## src/rtl/seg_scan_driver.sv

```systemverilog
// seg_scan_driver: scans a 4-digit active-low 7-segment display (timer units, timer tens, '-', song number).
// Defining BLINK_ON_ZERO_EN adds blinking of the two timer digits while the timer reads 00.
module seg_scan_driver #(
  parameter int SCAN_DIV  = 50_000,
  parameter int BLINK_DIV = 25_000_000
) (
  input  logic       CLK,
  input  logic       RST,
  input  logic [3:0] TimerL,
  input  logic [3:0] TimerR,
  input  logic [2:0] en,
  output logic [7:0] Seg,
  output logic [3:0] Dig
);

  localparam int SCAN_W = (SCAN_DIV > 1) ? $clog2(SCAN_DIV) : 1;
  localparam logic [SCAN_W-1:0] SCAN_LAST = SCAN_W'(SCAN_DIV - 1);

  logic [SCAN_W-1:0] scan_cnt;
  logic [1:0]        idx;
  logic [1:0]        idx_next;
  logic              tick;
  logic              frame_wrap;
  logic [3:0]        snap_l;
  logic [3:0]        snap_r;
  logic [2:0]        snap_en;
  logic [3:0]        view_l;
  logic [3:0]        view_r;
  logic [2:0]        view_en;
  logic              blank_timer;
  logic [7:0]        seg_next;
  logic [3:0]        dig_next;

  function automatic logic [7:0] digit_code(input logic [3:0] v);
    case (v)
      4'd0:    digit_code = 8'hC0;
      4'd1:    digit_code = 8'hF9;
      4'd2:    digit_code = 8'hA4;
      4'd3:    digit_code = 8'hB0;
      4'd4:    digit_code = 8'h99;
      4'd5:    digit_code = 8'h92;
      4'd6:    digit_code = 8'h82;
      4'd7:    digit_code = 8'hF8;
      4'd8:    digit_code = 8'h80;
      4'd9:    digit_code = 8'h90;
      default: digit_code = 8'h86;
    endcase
  endfunction

  assign tick       = (scan_cnt == SCAN_LAST);
  assign idx_next   = idx + 2'd1;
  assign frame_wrap = tick && (idx == 2'd3);

  // Digit 0 is loaded on the same edge as the snapshot, so it must see the value being captured.
  assign view_l  = frame_wrap ? TimerL : snap_l;
  assign view_r  = frame_wrap ? TimerR : snap_r;
  assign view_en = frame_wrap ? en     : snap_en;

  always_ff @(posedge CLK) begin
    if (RST) begin
      scan_cnt <= '0;
      idx      <= 2'd0;
    end else if (tick) begin
      scan_cnt <= '0;
      idx      <= idx_next;
    end else begin
      scan_cnt <= scan_cnt + SCAN_W'(1);
    end
  end

  always_ff @(posedge CLK) begin
    if (RST) begin
      snap_l  <= 4'd0;
      snap_r  <= 4'd0;
      snap_en <= 3'd0;
    end else if (frame_wrap) begin
      snap_l  <= TimerL;
      snap_r  <= TimerR;
      snap_en <= en;
    end
  end

`ifdef BLINK_ON_ZERO_EN
  localparam int BLINK_W = (BLINK_DIV > 1) ? $clog2(BLINK_DIV) : 1;
  localparam logic [BLINK_W-1:0] BLINK_LAST = BLINK_W'(BLINK_DIV - 1);

  logic [BLINK_W-1:0] blink_cnt;
  logic               phase_on;
  logic               zero_cond;

  assign zero_cond = (snap_l == 4'd0) && (snap_r == 4'd0) &&
                     ((snap_en == 3'b001) || (snap_en == 3'b010) || (snap_en == 3'b100));

  always_ff @(posedge CLK) begin
    if (RST || !zero_cond) begin
      blink_cnt <= '0;
      phase_on  <= 1'b1;
    end else if (blink_cnt == BLINK_LAST) begin
      blink_cnt <= '0;
      phase_on  <= ~phase_on;
    end else begin
      blink_cnt <= blink_cnt + BLINK_W'(1);
    end
  end

  assign blank_timer = ~phase_on;
`else
  assign blank_timer = 1'b0;
`endif

  always_comb begin
    seg_next = 8'hFF;
    dig_next = 4'b1111;
    case (idx_next)
      2'd0: begin
        dig_next = 4'b1110;
        seg_next = blank_timer ? 8'hFF : digit_code(view_r);
      end
      2'd1: begin
        dig_next = 4'b1101;
        seg_next = blank_timer ? 8'hFF : digit_code(view_l);
      end
      2'd2: begin
        dig_next = 4'b1011;
        seg_next = 8'hBF;
      end
      default: begin
        dig_next = 4'b0111;
        case (view_en)
          3'b001:  seg_next = digit_code(4'd1);
          3'b010:  seg_next = digit_code(4'd2);
          3'b100:  seg_next = digit_code(4'd3);
          default: seg_next = 8'hFF;
        endcase
      end
    endcase
  end

  // Outputs only move on a tick, so Seg and Dig always change together.
  always_ff @(posedge CLK) begin
    if (RST) begin
      Dig <= 4'b1111;
      Seg <= 8'hFF;
    end else if (tick) begin
      Dig <= dig_next;
      Seg <= seg_next;
    end
  end

endmodule
```

## config.mk

```make
export PLATFORM = asap7
export DESIGN_NAME = seg_scan_driver
export DESIGN_NICKNAME = d
export VERILOG_FILES = /design/src/rtl/seg_scan_driver.sv
export SDC_FILE = /design/constraint.sdc
export NUM_CORES = 1
export LEC_CHECK = 0
export CORE_MARGIN = 1.5
export CORE_UTILIZATION = 39
export CORNER = WC
export CTS_CLUSTER_DIAMETER = 50
export DETAILED_ROUTE_END_ITERATION = 10
export DONT_BUFFER_PORTS = 1
export SKIP_CTS_REPAIR_TIMING = 1
export SYNTH_ARGS = -nofsm -noshare
export SYNTH_HDL_FRONTEND = slang
export SYNTH_SLANG_ARGS = --single-unit
```

## constraint.sdc

```tcl
# times in ps, capacitances in fF
create_clock -name CLK -period 518 [get_ports CLK]
set_clock_uncertainty 15 [all_clocks]
set_input_delay 0 -clock CLK [delete_from_list [all_inputs] [get_ports CLK]]
set_output_delay 0 -clock CLK [all_outputs]
set_load 2 [all_outputs]
```

After elaboration in Yosys (flattened, before gate mapping). Memories as Yosys holds them, arrays and structs flattened. Index checks and enable logic that the tools add are counted.

Flip-flop bits (word level): 41. Logic and storage cells: 27. Bits in read-only memories: 224. Memories kept: 2. Input port bits: 13.

Memories: (name not given) (depth 16, width 7, rd ports 1, clocked after memory_dff 0, wr ports 0, line 35) `case (v)`; (name not given) (depth 16, width 7, rd ports 1, clocked after memory_dff 0, wr ports 0, line 35).

Add/sub/neg operators: 2. Muxes and demuxes: 6. Reduce and logical (&&, ||, !) cells: 3. Eq/ne operators: 7.

Operator list (count): 8-bit one-hot mux with 3 select lines (1); 7-bit one-hot mux with 3 select lines (1); 16-bit by 1-bit adder with 16-bit output, second input constant (1); 16-bit == test, second input constant (1); 4-bit one-hot mux with 3 select lines (1); 4-bit two-way mux (2); 2-bit == test, second input constant (2); 3-bit by 1-bit == test with 1-bit output, second input constant (1); 3-bit by 2-bit == test with 1-bit output, second input constant (1); 3-bit == test, second input constant (1); 3-bit two-way mux (1); 2-bit by 1-bit adder with 2-bit output, second input constant (1); 2-bit by 1-bit == test with 1-bit output, second input constant (1); 2-bit logical NOT (1); 2-bit OR reduction (1); 1-bit logical AND (1).

Longest topological paths before layout. Gate-level depths: netlist (run 1).

Word-level depth: 6. Mapped depth: 10.

Least setup slack after synthesis (run 1). OpenSTA, ideal clock, no wires.

Path type: flip-flop to flip-flop. From: reg scan_cnt[1]. To: reg Seg[5]. Arrival time: 541.9 ps. Cell stages (with the launch flop): 10. Path slack: -67.5 ps. Clock period less this slack: 585.5 ps. Path through: DFFHQNx1 -> OR4x1 -> OR5x1 -> BUFx3 -> OR3x1 -> BUFx3 -> OR3x1 -> OA211x2 -> OAI21x1 -> AO31x2.

Cells in the longest elaborated chain, start to end: 5. Elaborated cells between the ends (all ways): 7. Those cells by class: eq/ne: 1; mux: 3; reduce/logical: 1; memory: 2.

RTL lines: start: declaration (line 19) `logic [SCAN_W-1:0] scan_cnt;`; start signal: assignment (line 67) `scan_cnt <= scan_cnt + SCAN_W'(1);`; 16-bit == test (*) (line 50) `assign tick = (scan_cnt == SCAN_LAST);`; 1-bit logical AND (line 52) `assign frame_wrap = tick && (idx == 2'd3);`; 4-bit two-way mux; memory read 16 x 7 bit; 8-bit one-hot mux with 3 select lines (line 114) `case (idx_next)`; end signal: assignment (line 146) `Seg <= seg_next;`; end: declaration (line 12) `output logic [7:0] Seg,`.

Mark *: on every way between the ends. The rest lies on a longest branch, timed or not. A chain may end at the register's enable or synchronous reset.

Final worst setup path (run 1).
From: reg scan_cnt[2]. To: reg Seg[3].

Cells in the longest elaborated chain, start to end: 6. Elaborated cells between the ends (all ways): 12. Those cells by class: eq/ne: 4; mux: 5; reduce/logical: 1; memory: 2.

RTL lines (line): 16-bit == test (*) (50); branches (longest 5 deep; another with memory read 16 x 7 bit).

Every way passes the cells marked *.

==> impl_metrics.toml, run 1 <==
[outcome]
status = "finished with violations"
violations = "hold timing, setup timing"

[floorplan]
die_w_um = 13.0
die_h_um = 13.0
initial_utilization_pct = 40.0
dieArea_um2 = 168
core_area_um2 = 96.6
num_rows = 36
num_io_pins = 25

[finish]
fin_util_pct = 49.0
nets = 419
fill_cells = 505
drive_above_1_share_pct = 42.3
final_cell_mix = "BUFx2, INVx1, DFFHQNx1, AND3x1, NAND2x1"
n_antenna_cell = 0
layoutNonFillerInstCount = 479
layout_commonest_cell = "BUFx2"
area_growth_syn_to_layout_pct = 22.4

[clock_network]
htreeDepth = 2
cts-root-buf = "BUFx2"
clockBufferDepth = 2
cts_buffers = 5
clock_sinks = 40
cts_tree = "built"
insertion_delay_ps = 84
path_clk_slew_ps = 60

[logic_synthesis]
yosys-top-cells-area = "DFFHQNx1, AND3x1, AO21x1"
avgSynthCellArea_um2 = 0.118
synth_area_um2 = 38.6
syn_inst = 327
yosysTopAreaCell = "DFFHQNx1"
ys_warn_count = 1
syn_nets = 340
synth-seq-area-share_pct = 30.2
synth_cell_type_count = 34
yosys.area.top_type_share_pct = 30.2
ys_ff_latch = 40

[placement]
port_buffers = 0
pre_cts_slack_ps = -22.2
placed_cells = 442
dp_hpwl_um = 661
globalplace.congestion = 0.536

[worst_setup_path]
path_class = "flop to flop"
end_kind = "flop"
cp_max_fo = 4
worstSetupStartpointType = "flop"
worstPathRequired_ps = 568
cp.arrival_ps = 599

[sta]
drv_slew = 0
period_minus_slack_ps = 548
max_slew_margin_pct = 70.4
tightest_slew_ps = 94.8
clock.fmax_ghz = 1.82
setup_violations = 10
hold_viol_final = 7
rsz0062_at_grt = "true"
fin_crit_sh_pct = 106
holdWs_ps = -36.9
setup_ws_ps = -30.5

[worst_hold_path]
hold_path_class = "primary input to flop"

[routing]
routed_via_density = 6.60
wl_um = 884
first_pass_iters = 2
final_antenna_net_count = 0
dr.first_iter.drc_count = 38
vias = 3160
drc = 0
post_drt_wl_per_cell_um = 1.85

[grt]
grt_pass1_vias = 2713
grt_max_degree = 14
grt_usage_pct = 6.09
grt_pass1_wl_mm = 1.32
grt-ovfl-total = 0

[power]
p_leak_nw = 694
powerDensity_nw_per_um2 = 2540
power_mw = 0.120
ir_worst_vdd_uv = 988

[flow_run]
drv_cap = 0
stage by stage:
| step | instance area, um2 | setup TNS (ps) |
|---|---|---|
| final | 47.3 | -190 |
| after global routing | 47.3 | -333 |
| after CTS | 44.6 | -287 |
| after detailed placement | 43.9 | -169 |
| after global placement | 43.9 | -142 |
| after floorplan | 38.7 | -361 |
critical path, cell delays in order, from the launching register on:
cell and delay, ps:
DFFHQNx1 94, OR4x1 71, OR5x1 69, OR4x1 80, BUFx3 42, OAI21x1 30
AND4x1 53, OA31x2 42, OA31x2 37
path summary, 6_finish.rpt:
check | startpoint | end | slack [ps] | cells past startpoint
max | scan_cnt[2] | Seg[3] | -30 | 8
min | TimerL[2] | snap_l[2] | -37 | 3
max reg2reg | scan_cnt[2] | Seg[3] | -30 | 8
min reg2reg | Seg[2] | Seg[2] | 62 | 1
logic make-up after synthesis:
kind of cell	count (synthesis)	share of synthesized area [%]
other	1	0.113
DFF	40	30.2
AOI/OAI and AO/OA	69	21.5
and+or+nand+nor	138	33.2
buffers and inverters	66	9.58
xor gates and xnor gates	13	5.43
Yosys cell counts (all sizes together):
master,number
OA31,4
OR5,6
XNOR2,8
NAND2,23
OA21,9
AO32,2
INV,44
OAI22,1
XOR2,5
DFFHQN,40
OR4,10
AND4,6
AOI21,1
OA211,12
OR3,19
NOR2,10
BUF,22
AND2,18
TIEHI,1
AND3,31
AO21,24
AO31,3
AOI22,2
OR2,5
NOR3,1
AND5,9
AO211,1
OA22,1
OAI21,8
AOI221,1
flip-flops by register name (all words and copies together) (netlist names):
register	cells
snap_r	4
Dig	4
snap_en	3
idx	2
Seg	7
scan_cnt	16
snap_l	4
area by class of cell:
cell class | instances | area (um2) | area share [%]
tap | 72 | 2.10 | 4.44
clock buffer | 7 | 0.598 | 1.26
clock inverter | 1 | 0.0729 | 0.154
sequential | 40 | 11.7 | 24.7
tie | 1 | 0.0437 | 0.0925
inverter | 44 | 1.92 | 4.07
multi-input combinational | 220 | 23.5 | 49.8
timing repair buffer | 94 | 7.35 | 15.5
per-layer routing:
| metal | routed length (um) | GRT usage, % | share of wire, % |
|---|---|---|---|
| M2 | 375 | 15.0 | 42 |
| M3 | 411 | 11.3 | 46 |
| M4 | 68 | 1.57 | 7.7 |
| M5 | 28 | 1.89 | 3.2 |
| M6 | 0 | 0 | 0 |
| M7 | 0 | 0 | 0 |
where the power goes:
group | internal (mW) | switching, mW
Sequential | 0.0719 | 0.000225
Combinational | 0.00409 | 0.00398
Clock | 0.0139 | 0.0252
Power figures use the tool's default switching activity.
==> inputs of run 2 (changes only) <==
--- a/config.mk
+++ b/config.mk
@@ -8,6 +8,7 @@
 export CORE_MARGIN = 1.5
 export CORE_UTILIZATION = 39
 export CORNER = WC
+export CTS_BUF_LIST = BUFx4_ASAP7_75t_R
 export CTS_CLUSTER_DIAMETER = 50
 export DETAILED_ROUTE_END_ITERATION = 10
 export DONT_BUFFER_PORTS = 1
==> run 2 against run 1 <==
The flow finishes with violations (setup timing); register-to-register slack better by 5 ps; routed wire length is 0.11% higher; global-route usage is essentially flat; power up 1.0%; core utilization decreased by 0.69 points; largest cell class unchanged; via count is 0.47% higher; critical endpoint is now Seg[0]; combinational power decreased by 4.1%; maximum frequency increased by 0.99%; sequential power about the same.
==> impl_metrics.toml, run 2 (synthesis gave the netlist of run 1 again) <==
[outcome]
status = "finished with violations"
violations = "setup timing"

[finish]
reg.largest.list = "scan_cnt: 16 flops, Seg: 7 flops"
regMostFlops = "scan_cnt"
fill_cells = 502
drive_above_1_share_pct = 41.1
layout_commonest_cell = "BUFx2"
area_growth_syn_to_layout_pct = 20.7
fin_util_pct = 48.3
largest_register_ffs = 16
nets = 413
n_antenna_cell = 0
final_cell_mix = "BUFx2, INVx1, DFFHQNx1, AND3x1, NAND2x1"
layoutNonFillerInstCount = 473

[clock_network]
htreeDepth = 2
cts-root-buf = "BUFx4"
clock_sinks = 40
clockBufferDepth = 2
path_clk_slew_ps = 40
cts_buffers = 5
cts_tree = "built"
insertion_delay_ps = 83

[worst_setup_path]
cp_common_cell = "OR4x1"
worstPathRequired_ps = 586
end_kind = "flop"
path_class = "flop to flop"
cp_max_fo = 5
cp_slowest_cell = "DFFHQNx1"
worstSetupStartpointType = "flop"
slowest_delay_ps = 87
worstPathCellList = "OR4x1 -> OR5x1 -> OR4x1 -> BUFx3 -> AO21x2 -> OA211x2 -> OA22x2 -> OA21x2"
cp.arrival_ps = 611

[sta]
hold_viol_final = 0
rsz0062_at_grt = "true"
clock.fmax_ghz = 1.84
period_minus_slack_ps = 543
drv_slew = 0
setup_violations = 10
fin_crit_sh_pct = 105
setup_ws_ps = -25.1
tightest_slew_ps = 104
tns_ps = -188
max_slew_margin_pct = 67.6
holdWs_ps = 0.271

[floorplan]
die_h_um = 13.0
num_rows = 36
dieArea_um2 = 168
die_w_um = 13.0
core_area_um2 = 96.6
num_io_pins = 25
initial_utilization_pct = 40.0

[grt]
grt_usage_pct = 6.10
grt-ovfl-total = 0
grt_pass1_wl_mm = 1.32
grt_pass1_vias = 2711
grt_max_degree = 14

[routing]
drc = 0
final_antenna_net_count = 0
first_pass_iters = 2
vias = 3175
wl_um = 885
dr.first_iter.drc_count = 58
post_drt_wl_per_cell_um = 1.87
routed_via_density = 6.71

[power]
ir_worst_vdd_uv = 1000
powerDensity_nw_per_um2 = 2600
p_leak_nw = 679

[worst_hold_path]
hold_path_class = "primary input to flop"

[placement]
placed_cells = 442
pre_cts_slack_ps = -22.2
dp_hpwl_um = 661
globalplace.congestion = 0.536
port_buffers = 0

[flow_run]
drv_cap = 0
[run 2: changes by cell type in the layout (fill, tap and decap cells not counted), sizes merged]
cell and change:
INV +2, BUF -8
[run 2: report_power, final]
part | total (mW) | internal (mW) | leakage [nW] | switching (mW)
Clock | 0.0406 | 0.0151 | 10.7 | 0.0255
Sequential | 0.0723 | 0.0720 | 110 | 0.000218
Combinational | 0.00829 | 0.00385 | 558 | 0.00389
Total | 0.121 | 0.0910 | 679 | 0.0296
[run 2: cell type report]
type | count | area (um2) | share of cell area (%)
Timing Repair Buffer | 88 | 6.77 | 14.5
Clock inverter | 3 | 0.190 | 0.407
Tie cell | 1 | 0.0437 | 0.0938
Clock buffer | 5 | 0.510 | 1.09
Inverter | 44 | 1.92 | 4.13
Multi-Input combinational cell | 220 | 23.4 | 50.3
Sequential cell | 40 | 11.7 | 25.0
Tap cell | 72 | 2.10 | 4.50
[run 2: final timing paths]
kind | from | endpoint | slack (ps) | depth (start not counted)
hold / removal | en[2] | Seg[4] | 0.3 | 5
setup / recovery | scan_cnt[0] | Seg[0] | -25 | 8
hold reg to reg | Seg[2] | Seg[2] | 63 | 1
setup reg to reg | scan_cnt[0] | Seg[0] | -25 | 8
[run 2: layer usage]
layer	routed length, um	part of all wire [%]	track usage [%]	vias to the layer above
M1	-	-	-	1284
M2	375	42	15.0	1707
M3	409	46	11.3	165
M4	67	7.6	1.57	19
M5	32	3.6	1.96	0
M6	0	0	0	0
M7	0	0	0	-
[run 2: worst max-delay path: cells and delay by family, from the launching register on]
kind | cells | cell delay [ps]
flip-flops | 1 | 87
AND/OR/NAND/NOR | 3 | 218
buffers and inverters | 1 | 44
AO/OA/AOI/OAI | 4 | 178
[run 2: per-stage QoR]
step	total power [mW]	cell area, um2
2_1_floorplan	0.0805	38.7
3_3_place_gp	0.0808	43.9
3_5_place_dp	0.0808	43.9
4_1_cts	0.119	44.6
5_1_grt	0.124	46.6
6_report	0.121	46.6
==> inputs of run 3 (changes only) <==
--- a/config.mk
+++ b/config.mk
@@ -5,13 +5,14 @@
 export SDC_FILE = /design/constraint.sdc
 export NUM_CORES = 1
 export LEC_CHECK = 0
+export BUFFER_PORTS_ARGS = -buffer_cell BUFx2_ASAP7_75t_R
 export CORE_MARGIN = 1.5
 export CORE_UTILIZATION = 39
 export CORNER = WC
 export CTS_BUF_LIST = BUFx4_ASAP7_75t_R
 export CTS_CLUSTER_DIAMETER = 50
 export DETAILED_ROUTE_END_ITERATION = 10
-export DONT_BUFFER_PORTS = 1
+export PLACE_DENSITY = 0.66
 export SKIP_CTS_REPAIR_TIMING = 1
 export SYNTH_ARGS = -nofsm -noshare
 export SYNTH_HDL_FRONTEND = slang
==> run 3 against run 2 <==
The flow still finishes with violations (setup timing); die area is the same; global-route usage about the same; register-to-register slack lost 3 ps; critical path type unchanged.
==> impl_metrics.toml, run 3 (synthesis gave the netlist of run 1 again) <==
[outcome]
status = "finished with violations"
violations = "setup timing"

[placement]
placed_cells = 459
dp_hpwl_um = 656
globalplace.congestion = 0.572
pre_cts_slack_ps = -24.8
port_buffers = 23

[routing]
wl_um = 847
first_pass_iters = 4
dr_wl_m3_um = 401
final_antenna_net_count = 0
vias = 3117
wl_m2_um = 365
routed_via_density = 6.52
post_drt_wl_per_cell_um = 1.77
m4_length_um = 51
dr.first_iter.drc_count = 44
drc = 0

[grt]
grt_pass1_wl_mm = 1.34
grt_pass1_vias = 2837
grt_max_degree = 15
grt_usage_pct = 6.13
grt-ovfl-total = 0

[worst_setup_path]
reg2reg_from = "scan_cnt[0]"
path_class = "flop to flop"
cp_max_fo = 8
cp.arrival_ps = 594
worstSetupStartpointType = "flop"
crit_start = "scan_cnt[0]"
reg2reg_depth = 8
worstPathRequired_ps = 566
reg2reg_to = "Seg[3]"
r2r_slack_ps = -28
end_kind = "flop"
crit_end = "Seg[3]"

[floorplan]
die_w_um = 13.0
initial_utilization_pct = 40.0
dieArea_um2 = 168
num_rows = 36
num_io_pins = 25
die_h_um = 13.0
core_area_um2 = 96.6

[sta]
period_minus_slack_ps = 546
clock.fmax_ghz = 1.83
tightest_slew_ps = 128
setup_violations = 10
drv_slew = 0
hold_viol_final = 0
rsz0062_at_grt = "true"
fin_crit_sh_pct = 105
max_slew_margin_pct = 60.0
setup_ws_ps = -28.2

[finish]
regMostFlops = "scan_cnt"
drive_above_1_share_pct = 42.1
nets = 418
reg.largest.list = "scan_cnt: 16 flops, Seg: 7 flops"
largest_register_ffs = 16
area_growth_syn_to_layout_pct = 21.7
final_cell_mix = "BUFx2, INVx1, DFFHQNx1, AND3x1, NAND2x1"
n_antenna_cell = 0
layout_commonest_cell = "BUFx2"
layoutNonFillerInstCount = 478
fill_cells = 516

[clock_network]
htreeDepth = 2
clock_sinks = 40
cts_tree = "built"
insertion_delay_ps = 83
cts-root-buf = "BUFx4"
path_clk_slew_ps = 40
cts_buffers = 5
clockBufferDepth = 2

[power]
p_leak_nw = 690
ir_worst_vdd_uv = 1220
powerDensity_nw_per_um2 = 2610

[flow_run]
drv_cap = 0

[worst_hold_path]
hold_path_class = "primary input to flop"
[run 3: worst max-delay path, cell delays in order, from the launching register on]
cell and delay [ps]:
DFFHQNx1 88, OR4x1 71, OR5x1 68, OR4x1 81
BUFx6f 42, OAI21x1 28, AND4x1 53, OA31x2 42
OA31x2 38
[run 3: how the worst min path moves through the flow]
stage                   start         end  cells past startpoint
floorplan           TimerR[3]      Seg[5]                      2
global placement    TimerR[3]      Seg[5]                      3
detailed placement  TimerR[3]      Seg[5]                      3
CTS                 TimerR[3]      Seg[5]                      3
global route            en[2]  snap_en[2]                      4
finish              TimerL[2]   snap_l[2]                      4
[run 3: area by class of cell]
type	instances	area [um2]	share of cell area, %
Sequential cell	40	11.7	24.8
Inverter	44	1.92	4.09
Multi-Input combinational cell	220	23.3	49.5
Clock buffer	5	0.510	1.08
Tap cell	72	2.10	4.46
Clock inverter	3	0.219	0.465
Tie cell	1	0.0437	0.0930
Timing Repair Buffer	93	7.29	15.5
[run 3: metal layers]
layer | GRT usage (%) | share of wire [%]
M6 | 0 | 0
M5 | 1.67 | 3.4
M4 | 1.05 | 6.0
M7 | 0 | 0
M2 | 15.0 | 43
M3 | 12.1 | 47
[run 3: per-stage QoR]
step | utilization, % | total power [mW] | cell area [um2] | TNS, ps | hold WS (ps)
6_report | 48.7 | 0.123 | 47.0 | -220 | 7.47
5_1_grt | 48.7 | 0.126 | 47.0 | -349 | 5.81
4_1_cts | 47.7 | 0.122 | 46.1 | -245 | -55.3
3_5_place_dp | 47.0 | 0.0833 | 45.4 | -188 | 39.1
3_3_place_gp | 47.0 | 0.0833 | 45.4 | -137 | 39.9
2_1_floorplan | - | 0.0805 | 38.7 | -361 | 9.35
[run 3: power breakdown]
| group | leakage (nW) | internal (mW) | switching [mW] |
|---|---|---|---|
| clock | 11.4 | 0.0155 | 0.0259 |
| combinational | 569 | 0.00379 | 0.00447 |
| sequential | 110 | 0.0720 | 0.000235 |
